===== src/rtl/seg_write_back_if.sv =====
// MEM -> WB bundle: instruction fields from the MEM stage plus the
// register-file write port and retire counter produced by the WB stage.
interface seg_write_back_if #(
   parameter int LEN        = 32,
   parameter int NB_ADDR    = 5,
   parameter int NB_CTRL_WB = 2,
   parameter int NB_LOAD    = 3
);
   // Handshake: i_valid qualifies the MEM-stage fields on a rising edge;
   // i_stall holds the stage, i_flush loads a bubble and wins over i_stall.
   logic                  i_valid;
   logic                  i_stall;
   logic                  i_flush;
   logic [NB_CTRL_WB-1:0] i_ctrl_wb_bus;
   logic [NB_LOAD-1:0]    i_load_ctrl;
   logic                  i_link;
   logic [1:0]            i_byte_offset;
   logic [LEN-1:0]        i_read_data;
   logic [LEN-1:0]        i_alu_result;
   logic [LEN-1:0]        i_pc_link;
   logic [NB_ADDR-1:0]    i_write_reg;

   logic                  o_RegWrite;
   logic [NB_ADDR-1:0]    o_write_reg;
   logic [LEN-1:0]        o_write_data;
   logic                  o_wb_valid;
   logic [LEN-1:0]        o_retired;

   modport master (
      output i_valid, i_stall, i_flush, i_ctrl_wb_bus, i_load_ctrl, i_link,
             i_byte_offset, i_read_data, i_alu_result, i_pc_link, i_write_reg,
      input  o_RegWrite, o_write_reg, o_write_data, o_wb_valid, o_retired
   );

   modport slave (
      input  i_valid, i_stall, i_flush, i_ctrl_wb_bus, i_load_ctrl, i_link,
             i_byte_offset, i_read_data, i_alu_result, i_pc_link, i_write_reg,
      output o_RegWrite, o_write_reg, o_write_data, o_wb_valid, o_retired
   );
endinterface


===== src/rtl/seg_write_back.sv =====
// MEM/WB pipeline register with load extraction, write-back mux and a
// committed-instruction counter. All outputs derive from registered state.
module seg_write_back #(
   parameter int LEN        = 32,
   parameter int NB_ADDR    = 5,
   parameter int NB_CTRL_WB = 2,
   parameter int NB_LOAD    = 3
) (
   input logic           i_clk,
   input logic           i_rst,
   seg_write_back_if.slave bus
);
   // Extraction works on at least a 32-bit view so narrow builds still elaborate.
   localparam int NB_EXT = (LEN > 32) ? LEN : 32;

   logic                  r_valid;
   logic [NB_CTRL_WB-1:0] r_ctrl_wb;
   logic [NB_LOAD-1:0]    r_load;
   logic                  r_link;
   logic [1:0]            r_byte_offset;
   logic [LEN-1:0]        r_read_data;
   logic [LEN-1:0]        r_alu_result;
   logic [LEN-1:0]        r_pc_link;
   logic [NB_ADDR-1:0]    r_write_reg;
   logic [LEN-1:0]        r_retired;

   logic [NB_EXT-1:0]     w_rd_ext;
   logic [7:0]            w_byte;
   logic [15:0]           w_half;
   logic [NB_EXT-1:0]     w_byte_ext;
   logic [NB_EXT-1:0]     w_half_ext;
   logic                  w_lb;
   logic                  w_lh;
   logic                  w_unsigned;
   logic [LEN-1:0]        w_load_val;
   logic [LEN-1:0]        w_write_data;

   always_ff @(posedge i_clk) begin
      if (i_rst) begin
         r_valid       <= 1'b0;
         r_ctrl_wb     <= '0;
         r_load        <= '0;
         r_link        <= 1'b0;
         r_byte_offset <= '0;
         r_read_data   <= '0;
         r_alu_result  <= '0;
         r_pc_link     <= '0;
         r_write_reg   <= '0;
         r_retired     <= '0;
      end else begin
         // The held instruction retires on the edge that lets it leave, even if a flush follows it in.
         if (r_valid && !bus.i_stall)
            r_retired <= r_retired + {{(LEN-1){1'b0}}, 1'b1};
         if (bus.i_flush) begin
            r_valid       <= 1'b0;
            r_ctrl_wb     <= '0;
            r_load        <= '0;
            r_link        <= 1'b0;
            r_byte_offset <= '0;
            r_read_data   <= '0;
            r_alu_result  <= '0;
            r_pc_link     <= '0;
            r_write_reg   <= '0;
         end else if (!bus.i_stall) begin
            r_valid       <= bus.i_valid;
            r_ctrl_wb     <= bus.i_ctrl_wb_bus;
            r_load        <= bus.i_load_ctrl;
            r_link        <= bus.i_link;
            r_byte_offset <= bus.i_byte_offset;
            r_read_data   <= bus.i_read_data;
            r_alu_result  <= bus.i_alu_result;
            r_pc_link     <= bus.i_pc_link;
            r_write_reg   <= bus.i_write_reg;
         end
      end
   end

   assign w_lb       = r_load[2];
   assign w_lh       = r_load[1];
   assign w_unsigned = r_load[0];

   // Little-endian lanes: offset picks the byte, offset[1] picks the halfword.
   assign w_rd_ext   = NB_EXT'(r_read_data);
   assign w_byte     = w_rd_ext[{r_byte_offset, 3'b000} +: 8];
   assign w_half     = r_byte_offset[1] ? w_rd_ext[31:16] : w_rd_ext[15:0];
   assign w_byte_ext = {{(NB_EXT-8){w_byte[7] & ~w_unsigned}}, w_byte};
   assign w_half_ext = {{(NB_EXT-16){w_half[15] & ~w_unsigned}}, w_half};

   always_comb begin
      w_load_val = r_read_data;
      if (w_lb)
         w_load_val = LEN'(w_byte_ext);
      else if (w_lh)
         w_load_val = LEN'(w_half_ext);
   end

   always_comb begin
      w_write_data = r_alu_result;
      if (r_link)
         w_write_data = r_pc_link;
      else if (r_ctrl_wb[0])
         w_write_data = w_load_val;
   end

   assign bus.o_RegWrite   = r_valid & r_ctrl_wb[1] & (r_write_reg != '0);
   assign bus.o_write_reg  = r_valid ? r_write_reg : '0;
   assign bus.o_write_data = w_write_data;
   assign bus.o_wb_valid   = r_valid;
   assign bus.o_retired    = r_retired;
endmodule

===== src/flat_wrapper.sv =====
// flat-port wrapper written by rule: the top's interface ports become plain ports
module seg_write_back_flat 
#(
   parameter int LEN        = 32,
   parameter int NB_ADDR    = 5,
   parameter int NB_CTRL_WB = 2,
   parameter int NB_LOAD    = 3
)
  (i_clk, i_rst, bus_i_valid, bus_i_stall, bus_i_flush, bus_i_ctrl_wb_bus, bus_i_load_ctrl, bus_i_link, bus_i_byte_offset, bus_i_read_data, bus_i_alu_result, bus_i_pc_link, bus_i_write_reg, bus_o_RegWrite, bus_o_write_reg, bus_o_write_data, bus_o_wb_valid, bus_o_retired);
  seg_write_back_if #(.LEN(LEN), .NB_ADDR(NB_ADDR), .NB_CTRL_WB(NB_CTRL_WB), .NB_LOAD(NB_LOAD)) bus_i ();
  input logic i_clk;
  input logic i_rst;
  input wire logic [$bits(bus_i.i_valid)-1:0] bus_i_valid;
  input wire logic [$bits(bus_i.i_stall)-1:0] bus_i_stall;
  input wire logic [$bits(bus_i.i_flush)-1:0] bus_i_flush;
  input wire logic [$bits(bus_i.i_ctrl_wb_bus)-1:0] bus_i_ctrl_wb_bus;
  input wire logic [$bits(bus_i.i_load_ctrl)-1:0] bus_i_load_ctrl;
  input wire logic [$bits(bus_i.i_link)-1:0] bus_i_link;
  input wire logic [$bits(bus_i.i_byte_offset)-1:0] bus_i_byte_offset;
  input wire logic [$bits(bus_i.i_read_data)-1:0] bus_i_read_data;
  input wire logic [$bits(bus_i.i_alu_result)-1:0] bus_i_alu_result;
  input wire logic [$bits(bus_i.i_pc_link)-1:0] bus_i_pc_link;
  input wire logic [$bits(bus_i.i_write_reg)-1:0] bus_i_write_reg;
  output wire logic [$bits(bus_i.o_RegWrite)-1:0] bus_o_RegWrite;
  output wire logic [$bits(bus_i.o_write_reg)-1:0] bus_o_write_reg;
  output wire logic [$bits(bus_i.o_write_data)-1:0] bus_o_write_data;
  output wire logic [$bits(bus_i.o_wb_valid)-1:0] bus_o_wb_valid;
  output wire logic [$bits(bus_i.o_retired)-1:0] bus_o_retired;
  assign bus_i.i_valid = bus_i_valid;
  assign bus_i.i_stall = bus_i_stall;
  assign bus_i.i_flush = bus_i_flush;
  assign bus_i.i_ctrl_wb_bus = bus_i_ctrl_wb_bus;
  assign bus_i.i_load_ctrl = bus_i_load_ctrl;
  assign bus_i.i_link = bus_i_link;
  assign bus_i.i_byte_offset = bus_i_byte_offset;
  assign bus_i.i_read_data = bus_i_read_data;
  assign bus_i.i_alu_result = bus_i_alu_result;
  assign bus_i.i_pc_link = bus_i_pc_link;
  assign bus_i.i_write_reg = bus_i_write_reg;
  assign bus_o_RegWrite = bus_i.o_RegWrite;
  assign bus_o_write_reg = bus_i.o_write_reg;
  assign bus_o_write_data = bus_i.o_write_data;
  assign bus_o_wb_valid = bus_i.o_wb_valid;
  assign bus_o_retired = bus_i.o_retired;
  seg_write_back #(.LEN(LEN), .NB_ADDR(NB_ADDR), .NB_CTRL_WB(NB_CTRL_WB), .NB_LOAD(NB_LOAD)) u_core (.i_clk(i_clk), .i_rst(i_rst), .bus(bus_i));
endmodule

===== config.mk =====
export PLATFORM = ihp-sg13g2
export DESIGN_NAME = seg_write_back_flat
export DESIGN_NICKNAME = d
export VERILOG_FILES = /design/src/rtl/seg_write_back_if.sv /design/src/rtl/seg_write_back.sv /design/src/flat_wrapper.sv
export SDC_FILE = /design/constraint.sdc
export NUM_CORES = 1
export LEC_CHECK = 0
export ABC_CLOCK_PERIOD_IN_PS = 1800
export BUFFER_PORTS_ARGS = -buffer_cell sg13g2_buf_4
export CORE_AREA = 18 18 206 209
export CTS_BUF_LIST = sg13g2_buf_8
export DETAILED_ROUTE_END_ITERATION = 6
export DIE_AREA = 0 0 224 227
export PLACE_DENSITY_LB_ADDON = 0.05
export SLEW_MARGIN = 0
export SYNTH_ARGS = -nofsm -noshare
export SYNTH_HDL_FRONTEND = slang
export SYNTH_SLANG_ARGS = --single-unit

===== constraint.sdc =====
create_clock -name i_clk -period 1.8 [get_ports i_clk]
set_input_delay 0.54 -clock i_clk [delete_from_list [all_inputs] [get_ports i_clk]]
set_output_delay 0.54 -clock i_clk [all_outputs]
set_load 0.02 [all_outputs]

==> key figures, run 1 <==
Finish
  – Final-stage net count: 1400
  – Share of layout cells above drive strength 1: 23.8%
  – Post-route design area: around 20000 um2
  – Synthesis-to-layout area growth: 42.1%
  – Antenna cells: 0
  – Post-Route Utilization: 55.6%

Synthesis
  – Synthesized area per cell: about 16 um2
  – Syn Inst Count: approximately 870
  – Synth cell types: 34
  – Post-synth top area share: 50.1%
  – Sequential fraction of the synthesis area: about half
  – Mapped Area: ~14000 um2
  – Number of synthesized register bits: 142
  – Synth warnings: 1
  – Ranking of synthesized cells by area: dfrbpq_1, nand2b_1, a21oi_1
  – Top cell type by total area after synthesis: dfrbpq_1

Timing
  – Pins over their slew limit: 0
  – Post-layout min period: around 1800 ps
  – Final setup viols: 3
  – Fin crit share: 102%
  – RSZ-0062 raised after global routing: true
  – Worst setup margin: -43.4 ps
  – Max Freq: around 540 MHz
  – Max-fanout violation count: 1
  – Final hold vios: 0
  – Slew Limit Headroom: between 80% and 90%
  – Worst-Margin Slew: between 200 and 300 ps
  – Clock skew: about 3.5 ps

Setup path
  – Slowest stage delay, CP: roughly 200 ps
  – Crit Reg-Reg Endpoint: u_core.bus.o_retired[22]$_SDFFE_PP0P_
  – Crit path arrival time: 1300 ps
  – Worst setup SP type: register
  – Worst R2R Path Depth: 6
  – Slowest CP cell: dfrbpq_2
  – Worst Path Max Fanout: 5
  – Crit-path most repeated cell: buf_8
  – Reg-to-Reg Start: u_core.bus.o_retired[2]$_SDFFE_PP0P_
  – Worst setup EP type: output port
  – Crit path cell chain: mux2_1 -> nand3b_1 -> buf_2 -> buf_8 -> a21o_1 -> a21oi_2 -> buf_8
  – Setup Crit Path Kind: reg -> out
  – Setup slack, reg-to-reg: 260 ps
  – Worst Path Required: around 1300 ps

Route
  – WL/cell: roughly 26 um
  – Metal3 Routed Length: roughly 15 mm
  – Routed via count: between 6k and 7k
  – Top layer in use: Metal4
  – WL Metal2: approximately 19 mm
  – Drt via density: ~5.3
  – DRC Markers: 0
  – Total Wirelength: ~34 mm
  – Antenna Violating Nets Remaining: 0
  – Drt pass-1 iters: 4
  – Iter 0 DRT Violations: between 300 and 400
  – Routed Metal4 length: about 400 um

Clock network
  – Sink Count: ~140
  – CTS tree: built
  – Num CTS Buffers: 49
  – Reg clk slew, reported paths: 20 ps
  – CTS Buffer Depth: 3
  – H-tree Lvls: 5
  – CTS root buffer: buf_8
  – Cts hold-fix bufs: 0
  – Worst-skew pair later-pin latency: approximately 300 ps

Worst hold path
  – HP Start: u_core.r_pc_link[20]$_SDFFE_PP0N_
  – Hold Path Depth: 2
  – Hold worst-path end: u_core.r_pc_link[20]$_SDFFE_PP0N_
  – HP Class: reg -> reg

Power
  – Power Density: slightly above 400 nW/um2
  – Leak pwr: between 1000 and 1500 nW
  – Worst vdd ir: between 7 and 8 mV

Floorplan
  – Core ar.: roughly 35000 um2
  – Tap Cells: 0
  – Boundary pin count: between 150 and 200
  – Die H: approximately 230 um
  – Die area: between 50000 and 60000 um2
  – Row Count: 50
  – Die Span X: between 200 and 250 um
  – Initial core utilization: between 30% and 40%

GRT
  – Global route total overflow: 0
  – Initial antenna violation count: 0
  – Gr usage total: 8.85%
  – Largest net degree at the start of global routing: 17
  – Global-route wire length before repair: just over 50 mm
  – Vias in the first global route: approximately 7.3k

Run
  – Max Cap Violations: 0

Run status
  – Failing checks: fanout limit, setup timing
  – Status: finished, violations left

Place
  – Count of input and output buffers: between 150 and 200
  – GPL Wtd Cong: 0.529
  – DP Area: roughly 18000 um2
  – Detailed Place HPWL: approximately 27 mm
==> synthesized netlist by cell type <==
library cell and count:
nand2b_1 167, a21oi_1 142, dfrbpq_1 142, nand2_1 118, buf_1 61, o21ai_1 45, nor2_1 30, mux2_1 18
a21o_1 16, xnor2_1 14, inv_1 12, nand4_1 12, nand3_1 11, xor2_1 9, a22oi_1 8, mux4_1 8
buf_2 7, and2_1 6, nor4_1 5, nand3b_1 4, nor4_2 4, or2_1 4, buf_4 3, nor2b_1 3
and3_1 2, and4_1 2, buf_8 2, nor3_1 2, or3_1 2, or4_1 2, a21oi_2 1, a221oi_1 1
nor3_2 1, tiehi 1
==> routing by layer <==
metal | track usage [%] | vias up
Metal5 | 0 | -
Metal4 | 0 | 0
Metal3 | 13.8 | 64
Metal1 | - | 3743
Metal2 | 22.6 | 3075
==> cell families after synthesis <==
| kind of cell | count (synthesis) | synth area share [%] |
|---|---|---|
| buffers and inverters | 85 | 4.77 |
| AOI/OAI and AO/OA | 213 | 14.5 |
| xor gates and xnor gates | 23 | 2.41 |
| muxes | 26 | 4.55 |
| DFF | 142 | 50.1 |
| other | 1 | 0.0523 |
| and+or+nand+nor | 375 | 23.6 |
==> metrics by stage <==
| stage | setup slack (ps) | setup TNS [ps] | instances | total power, mW | hold WS (ps) |
|---|---|---|---|---|---|
| floorplan | 138 | 0 | 1006 | 4.73 | 271 |
| global placement | 106 | 0 | 1225 | 5.04 | 284 |
| detailed placement | 77.7 | 0 | 1225 | 5.04 | 284 |
| CTS | -34.8 | -356 | 1295 | 8.17 | 293 |
| global route | -153 | -2540 | 1298 | 8.41 | 306 |
| finish | -43.4 | -72.6 | 1298 | 8.13 | 293 |
==> how the worst max path moves through the flow <==
stage | slack [ps] | start | cells past startpoint | end
floorplan | 140 | bus_i_stall | 9 | u_core.bus.o_retired[24]$_SDFFE_PP0P_
global placement | 110 | bus_i_stall | 7 | u_core.bus.o_retired[27]$_SDFFE_PP0P_
detailed placement | 80 | bus_i_stall | 7 | u_core.bus.o_retired[27]$_SDFFE_PP0P_
CTS | -30 | u_core.r_byte_offset[1]$_SDFFE_PP0N_ | 7 | bus_o_write_data[16]
global route | -150 | u_core.r_byte_offset[1]$_SDFFE_PP0N_ | 7 | bus_o_write_data[17]
finish | -40 | u_core.r_byte_offset[1]$_SDFFE_PP0N_ | 7 | bus_o_write_data[17]
==> where the power goes <==
group | switching [mW] | internal [mW]
clock network | 1.04 | 2.01
registers | 0.0370 | 4.37
logic | 0.304 | 0.365
==> final cells by class <==
class | count | area, um2
Clock buffer | 49 | 1160
Clock inverter | 14 | 76.2
Inverter | 12 | 65.3
Timing Repair Buffer | 302 | 4030
Sequential cell | 142 | 6970
Fill cell | 2073 | 15800
Multi-Input combinational cell | 637 | 6390
Tie cell | 142 | 1030
==> placed cells by master, fill, tap and decap left out, drive strengths merged, types with 8 or more instances in the layout <==
| cell type | synthesis | routed |
|---|---|---|
| nand3 | 11 | 11 |
| buf | 73 | 351 |
| dfrbpq | 142 | 142 |
| xnor2 | 14 | 14 |
| a22oi | 8 | 8 |
| mux4 | 8 | 8 |
| inv | 12 | 26 |
| nor2 | 30 | 30 |
| tiehi | 1 | 142 |
| a21o | 16 | 16 |
| a21oi | 143 | 143 |
| nand4 | 12 | 12 |
| o21ai | 45 | 45 |
| nand2 | 118 | 118 |
| nor4 | 9 | 9 |
| mux2 | 18 | 18 |
| nand2b | 167 | 167 |
| xor2 | 9 | 9 |
==> critical path: cells and delay by family (launching register included) <==
family                 cells  cell delay (ps)
muxes                      1              140
and+or+nand+nor            1              100
DFF                        1              200
buffers and inverters      3              320
AOI/OAI and AO/OA          2              250
==> timing repair <==
| action | 4_1_cts | 5_1_grt |
|---|---|---|
| resized for setup | 72 | 19 |
| pin swaps | 20 | 8 |
| setup buffers | 7 | 3 |
| setup endpoints to repair | 32 | 32 |
| hold endpoints to repair | 0 | 0 |
Power figures use the tool's default switching activity.
==> run 2: changes to the inputs <==
--- a/config.mk
+++ b/config.mk
@@ -11,7 +11,7 @@
 export CTS_BUF_LIST = sg13g2_buf_8
 export DETAILED_ROUTE_END_ITERATION = 6
 export DIE_AREA = 0 0 224 227
-export PLACE_DENSITY_LB_ADDON = 0.05
+export PLACE_DENSITY = 0.73
 export SLEW_MARGIN = 0
 export SYNTH_ARGS = -nofsm -noshare
 export SYNTH_HDL_FRONTEND = slang
==> run 2 against run 1 <==
Compared with the run above: routed wire length grew 0.34%; clock power is essentially flat; worst setup slack lost 80 ps; hold slack gained 2.4 ps; clock skew grew 3.6 ps; the run still ends with fanout limit, setup timing unresolved; via count grew 1.7%; sequential share of layout area grew 0.24 points; largest power group unchanged; sequential cell count is the same; critical endpoint is now bus_o_write_data[31]; global-route usage grew 0.072 points; cell count shrank 0.54%; combinational power shrank 2%; maximum frequency shrank 4.2%.
==> key figures, run 2 (same netlist as run 1, synthesis figures left out) <==
Route
  – Antenna Violating Nets Remaining: 0 (unchanged)
  – Drt pass-1 iters: 5 (+1)
  – Routed Metal4 length: 1.01 mm (+150%)
  – WL/cell: 26.3 um (+0.89%)
  – WL Metal2: 18.4 mm (-0.90%)
  – Routed via count: 6997 (+1.7%)
  – Metal3 Routed Length: 14.5 mm (-2.2%)
  – Iter 0 DRT Violations: 358 (-4.5%)
  – DRC Markers: 0 (unchanged)
  – Drt via density: 5.42 (+2.2%)
  – Total Wirelength: 33.9 mm (+0.34%)

Timing
  – Slew Limit Headroom: 88.7% (+0.64 points)
  – Setup TNS: -1890 ps (-1820 ps)
  – Max-fanout violation count: 1 (unchanged)
  – Pins over their slew limit: 0 (unchanged)
  – Fin crit share: 107% (+4.5 points)
  – Worst-Margin Slew: 282 ps (-15.9 ps)
  – Post-layout min period: 1920 ps (+80.4 ps)
  – Max Freq: 520 MHz (-4.2%)
  – Clock skew: 7.08 ps (+3.57 ps)
  – Final setup viols: 26 (+23)
  – Worst setup margin: -124 ps (-80.4 ps)
  – Final hold vios: 0 (unchanged)
  – RSZ-0062 raised after global routing: true

Place
  – Placed cells: 1219 (-0.49%)
  – GPL Wtd Cong: 0.564 (+6.5%)
  – Count of input and output buffers: 184 (unchanged)
  – Placement Setup Slack: 85.1 ps (+7.38 ps)
  – DP Area: 17700 um2 (-0.57%)
  – Detailed Place HPWL: 27.1 mm (+0.73%)

Run status
  – Failing checks: fanout limit, setup timing
  – Status: finished, violations left

Floorplan
  – Die Span X: 224 um (unchanged)
  – Tap Cells: 0 (unchanged)
  – Row Count: 50 (unchanged)
  – Boundary pin count: 185 (unchanged)
  – Die area: 50800 um2 (unchanged)
  – Die H: 227 um (unchanged)
  – Initial core utilization: 39.1% (unchanged)
  – Core ar.: 35500 um2 (unchanged)

Setup path
  – Worst setup SP type: register
  – Slowest stage delay, CP: 260 ps (+60 ps)
  – Worst Path Max Fanout: 5 (unchanged)
  – Setup Crit Path Kind: reg -> out
  – Worst setup EP type: output port
  – Worst Path Required: 1260 ps (about the same)
  – WP buf/inv: 1 (-2)
  – Crit path arrival time: 1380 ps (+80 ps)
  – Setup slack, reg-to-reg: 300 ps (+40 ps)
  – Crit path cell chain: mux2_1 -> nand3b_1 -> a21o_1 -> a221oi_1 -> buf_4
  – Reg-to-Reg Start: u_core.bus.o_retired[2]$_SDFFE_PP0P_
  – Worst R2R Path Depth: 6 (unchanged)
  – Critical Path Start: u_core.r_byte_offset[1]$_SDFFE_PP0N_
  – Crit Reg-Reg Endpoint: u_core.bus.o_retired[22]$_SDFFE_PP0P_
  – Delay-heaviest family, CP: compound AO/OA/AOI/OAI gates
  – Slowest CP cell: a221oi_1

Run
  – Max Cap Violations: 0 (unchanged)

Finish
  – Final-stage net count: 1393 (-0.50%)
  – Most frequent cells in the layout: buf_4, nand2b_1, tiehi
  – Synthesis-to-layout area growth: 41.0%
  – Post-route design area: 19600 um2 (-0.76%)
  – Share of layout cells above drive strength 1: 22.5% (-1.3 points)
  – Non-Filler Instances: 1291 (-0.54%)
  – Most common cell after layout, fill and taps aside: buf_4
  – Antenna cells: 0 (unchanged)

Clock network
  – Cts hold-fix bufs: 0 (unchanged)
  – CTS root buffer: buf_8
  – CTS Buffer Depth: 3 (unchanged)
  – Reg clk slew, reported paths: 30 ps (about the same)
  – Worst-skew pair later-pin latency: 310 ps (about the same)
  – CTS tree: built
  – Num CTS Buffers: 49 (unchanged)
  – H-tree Lvls: 5 (unchanged)
  – Sink Count: 142 (unchanged)

Power
  – Power Density: 416 nW/um2 (+0.81%)
  – Leak pwr: 1130 nW (+2.9%)
  – Worst vdd ir: 13.4 mV (+77%)

GRT
  – Largest net degree at the start of global routing: 17 (unchanged)
  – Global route total overflow: 0 (unchanged)
  – Gr usage total: 8.93% (+0.072 points)
  – Global-route wire length before repair: 52.0 mm (+1.3%)
  – Vias in the first global route: 7353 (+0.78%)
  – Initial antenna violation count: 0 (unchanged)

Worst hold path
  – HP Start: u_core.r_pc_link[21]$_SDFFE_PP0N_
  – Hold worst-path end: u_core.r_pc_link[21]$_SDFFE_PP0N_
  – Hold Path Depth: 2 (unchanged)
  – HP Class: reg -> reg
==> run 2: cell types whose count changed in the layout (fill, tap and decap cells not counted) <==
cell,before,now
buf_2,21,8
a21oi_2,25,24
buf_4,165,172
dfrbpq_1,134,138
buf_8,81,74
a21oi_1,118,119
dfrbpq_2,8,4
buf_1,82,88
==> run 2: worst max-delay path by stage <==
stage | cells past startpoint | slack (ps) | to
final | 5 | -120 | bus_o_write_data[31]
after global placement | 7 | 130 | u_core.bus.o_retired[27]$_SDFFE_PP0P_
after CTS | 5 | -120 | bus_o_write_data[31]
after floorplan | 9 | 140 | u_core.bus.o_retired[24]$_SDFFE_PP0P_
after global routing | 8 | -250 | bus_o_write_data[27]
after detailed placement | 8 | 90 | u_core.r_read_data[3]$_SDFFE_PP0N_
==> run 2: timing repair <==
action	4_1_cts	5_1_grt
resized for setup	59	18
setup endpoints to repair	32	32
hold endpoints to repair	0	0
pin swaps	14	7
setup buffers	5	5
==> run 2: layout make-up <==
type                    instances  area [um2]
tie cells                     142        1030
inverters                      12        65.3
clock inverters                14        76.2
fillers                      1959       15900
flip-flops and latches        142        6960
multi-input cells             637        6390
repair buffers                295        3890
clock buffers                  49        1160
==> run 2: where the power goes <==
part | total [mW] | switching (mW) | internal, mW
sequential | 4.40 | 0.0370 | 4.37
combinational | 0.656 | 0.309 | 0.347
clock | 3.08 | 1.06 | 2.01
total | 8.13 | 1.41 | 6.73
==> run 2: layer usage <==
layer   part of all wire, %  track usage (%)
Metal5                    0                0
Metal2                   54             23.5
Metal3                   43             13.3
Metal4                  3.0            0.183
==> run 2: stage by stage <==
stage,power (mW),util [%],hold slack [ps]
2_1_floorplan,4.73,-,271
3_3_place_gp,5.03,50.0,284
3_5_place_dp,5.03,50.0,291
4_1_cts,8.16,54.7,300
5_1_grt,8.41,55.2,316
6_report,8.13,55.2,296
==> run 2: tightest hold or removal path: cells and delay by family (launching register included) <==
| kind | cells | cell delay [ps] |
|---|---|---|
| flops | 1 | 170 |
| simple gates | 1 | 40 |
| compound gates | 1 | 50 |
==> run 3: changes to the inputs <==
--- a/config.mk
+++ b/config.mk
@@ -5,12 +5,13 @@
 export SDC_FILE = /design/constraint.sdc
 export NUM_CORES = 1
 export LEC_CHECK = 0
+export ABC_AREA = 1
 export ABC_CLOCK_PERIOD_IN_PS = 1800
 export BUFFER_PORTS_ARGS = -buffer_cell sg13g2_buf_4
-export CORE_AREA = 18 18 206 209
+export CORE_AREA = 18 18 203 206
 export CTS_BUF_LIST = sg13g2_buf_8
 export DETAILED_ROUTE_END_ITERATION = 6
-export DIE_AREA = 0 0 224 227
+export DIE_AREA = 0 0 221 224
 export PLACE_DENSITY = 0.73
 export SLEW_MARGIN = 0
 export SYNTH_ARGS = -nofsm -noshare
==> run 3 against run 2 <==
Compared with the run above: power increased by 0.95%; clock power about the same; critical path depth increased by 7; routed wire length increased by 7.6%; the flow still finishes with violations (fanout limit, setup timing).
==> key figures, run 3 <==
Route
  – WL/cell: 25.9 um (-1.5%)
  – Iter 0 DRT Violations: 554 (+55%)
  – Routed via count: 7657 (+9.4%)
  – DRC Markers: 0 (unchanged)
  – Total Wirelength: 36.5 mm (+7.6%)
  – Antenna Violating Nets Remaining: 0 (unchanged)
  – Drt via density: 5.43 (+0.20%)
  – Drt pass-1 iters: 5 (unchanged)

Timing
  – Slew Limit Headroom: 90.2% (+1.5 points)
  – Max-fanout violation count: 1 (unchanged)
  – Pins over their slew limit: 0 (unchanged)
  – Final setup viols: 32 (+23%)
  – Final hold vios: 0 (unchanged)
  – Worst-Margin Slew: 245 ps (-36.8 ps)
  – Worst setup margin: -234 ps (-111 ps)
  – Max Freq: 492 MHz (-5.4%)
  – Clock skew: 4.70 ps (-2.38 ps)
  – RSZ-0062 raised after global routing: true
  – Fin crit share: 113% (+6.1 points)
  – Post-layout min period: 2030 ps (+111 ps)

Finish
  – Area of the multi-input gates: 5390 um2 (-16%)
  – Most frequent cells in the layout: buf_4, o21ai_1, inv_1
  – Synthesis-to-layout area growth: 44.8%
  – Final-stage net count: 1512 (+8.5%)
  – Antenna cells: 0 (unchanged)
  – Fill count: 1923 (-1.8%)
  – Most common cell after layout, fill and taps aside: buf_4
  – Non-Filler Instances: 1410 (+9.2%)
  – Share of layout cells above drive strength 1: 23.4% (+0.86 points)
  – Reg area: 6960 um2 (about the same)
  – Post-route design area: 19500 um2 (-0.10%)

Power
  – Clock share of power: 37.4% (-0.4 points)
  – Leak pwr: 1040 nW (-8.0%)
  – Logic pwr share: 8.6% (+0.5 points)
  – Internal power: 6.73 mW (about the same)
  – Worst vdd ir: 9.45 mV (-29%)
  – Switching share of total power: 18.1% (+0.76 points)
  – Power Density: 420 nW/um2 (+1.1%)
  – Sw Pwr: 1.48 mW (+5.4%)
  – Reg power frac: 54.0% (about the same)

Floorplan
  – Die area: 49500 um2 (-2.6%)
  – Row Count: 49 (-2.0%)
  – Initial core utilization: 39.6% (+0.42 points)
  – Die H: 224 um (-1.3%)
  – Die Span X: 221 um (-1.3%)
  – Core ar.: 34100 um2 (-3.8%)
  – Boundary pin count: 185 (unchanged)
  – Tap Cells: 0 (unchanged)

Run status
  – Status: finished, violations left
  – Failing checks: fanout limit, setup timing

Setup path
  – Worst setup EP type: output port
  – Crit path arrival time: 1490 ps (+110 ps)
  – Worst Path Required: 1260 ps (about the same)
  – Crit Reg-Reg Endpoint: u_core.bus.o_retired[31]$_SDFFE_PP0P_
  – Critical Path Start: u_core.r_byte_offset[1]$_SDFFE_PP0N_
  – Setup slack, reg-to-reg: 340 ps (+40 ps)
  – Setup Crit Path Kind: reg -> out
  – Worst R2R Path Depth: 8 (+2)
  – Reg-to-Reg Start: u_core.bus.o_retired[21]$_SDFFE_PP0P_
  – Worst Path Max Fanout: 6 (+1)
  – Worst setup SP type: register

Run
  – Max Cap Violations: 0 (unchanged)

Synthesis
  – Mapped Area: 13500 um2 (-2.7%)
  – Post-synth top area share: 51.5% (+1.4 points)
  – Synth cell types: 26 (-24%)
  – Synth warnings: 1 (unchanged)
  – Syn Inst Count: 948 (+9.6%)
  – Most common cell in the synthesized netlist: o21ai_1
  – Number of synthesized register bits: 142 (unchanged)
  – Sequential fraction of the synthesis area: 51.5% (+1.4 points)
  – Top cells by count, synth: o21ai_1, a21oi_1, inv_1, dfrbpq_1, nand2_1
  – Synthesized area per cell: 14.2 um2 (-11%)
  – Ys flop type: dfrbpq_1
  – Ranking of synthesized cells by area: dfrbpq_1, o21ai_1, a21oi_1
  – Top cell type by total area after synthesis: dfrbpq_1

Clock network
  – Reg clk slew, reported paths: 30 ps (about the same)
  – CTS root buffer: buf_8
  – CTS tree: built
  – Worst-skew pair later-pin latency: 300 ps (about the same)
  – Cts hold-fix bufs: 0 (unchanged)
  – Sink Count: 142 (unchanged)
  – CTS Buffer Depth: 3 (unchanged)
  – Num CTS Buffers: 49 (unchanged)
  – H-tree Lvls: 5 (unchanged)

GRT
  – Metal3 usage: 13.8% (+0.48 points)
  – Vias in the first global route: 7676 (+4.4%)
  – Largest net degree at the start of global routing: 17 (unchanged)
  – Global-route wire length before repair: 54.4 mm (+4.5%)
  – Gr usage total: 9.68% (+0.75 points)
  – GRT busiest layer: Metal2
  – GRT Metal2 Usage: 25.6% (+2.2 points)
  – Global route total overflow: 0 (unchanged)
  – Initial antenna violation count: 0 (unchanged)
  – Metal4 Use GR: 0.522% (+0.34 points)

Place
  – Detailed Place HPWL: 29.6 mm (+9.3%)
  – DP Area: 17700 um2 (-0.42%)
  – GPL Wtd Cong: 0.540 (-4.2%)
  – Count of input and output buffers: 184 (unchanged)
  – Placed cells: 1332 (+9.3%)

Worst hold path
  – HP Class: reg -> reg
  – Hold worst-path end: u_core.r_pc_link[7]$_SDFFE_PP0N_
  – HP Start: u_core.r_pc_link[7]$_SDFFE_PP0N_
  – Hold Path Depth: 2 (unchanged)
run 3: cell count changes after synthesis, sizes merged, moves of 18 or more:
cell	delta
nand2b	-147
o21ai	+135
inv	+132
nand3	+41
nor3	+27
mux2	-18
run 3: worst max-delay path: stages (launching register included):
cell,delay [ps]
dfrbpq_2,220
nand2_2,50
nor2b_2,90
buf_1,80
inv_2,30
nand3_1,80
buf_2,110
buf_1,70
o21ai_1,60
a21oi_2,100
o21ai_1,100
buf_2,110
buf_8,80
run 3: per-layer routing:
metal / part of all wire [%] / routed length, um
Metal2: 55 / 19900
Metal3: 40 / 14800
Metal4: 4.9 / 1770
Metal5: 0 / 0
run 3: power groups by stage:
stage	combinational (mW)	clock [mW]	sequential (mW)
floorplan	0.315	0	4.45
global placement	0.647	0	4.47
detailed placement	0.654	0	4.47
CTS	0.692	3.09	4.44
global route	0.772	3.25	4.44
finish	0.704	3.07	4.44
run 3: cells by family after synthesis:
| family | synth area share (%) |
|---|---|
| AO/OA/AOI/OAI | 22.7 |
| buffers and inverters | 9.78 |
| flip-flops | 51.5 |
| other | 0.0538 |
| AND/OR/NAND/NOR | 16.0 |
run 3: what timing repair did:
item,in CTS,in global routing
pin swaps,36,23
gates resized for setup,82,13
endpoints found under the setup margin,32,32
setup buffers,9,7
run 3: how the worst max path moves through the flow:
| stage | to | slack (ps) | cells after the start |
|---|---|---|---|
| 6_report | bus_o_write_data[22] | -230 | 12 |
| 5_1_grt | bus_o_write_data[15] | -350 | 11 |
| 4_1_cts | bus_o_write_data[21] | -190 | 10 |
| 3_5_place_dp | bus_o_write_data[29] | -10 | 11 |
| 3_3_place_gp | u_core.bus.o_retired[24]$_SDFFE_PP0P_ | 60 | 9 |
| 2_1_floorplan | bus_o_write_data[21] | 120 | 10 |
run 3: layout make-up:
cell class,instances,share of cell area [%]
Clock buffer,49,5.91
Inverter,144,4.08
Timing Repair Buffer,326,21.1
Sequential cell,142,35.6
Multi-Input combinational cell,593,27.6
Clock inverter,14,0.390
Tie cell,142,5.27
run 3: stage by stage:
stage	utilization (%)	total power, mW	setup WS, ps	hold WS (ps)	TNS [ps]
after floorplan	-	4.77	118	275	0
final	57.3	8.21	-234	300	-5990
after CTS	56.9	8.22	-191	300	-4560
after global routing	57.3	8.46	-353	315	-9560
after detailed placement	51.7	5.12	-12.4	293	-12.4
after global placement	51.7	5.11	62.3	288	0
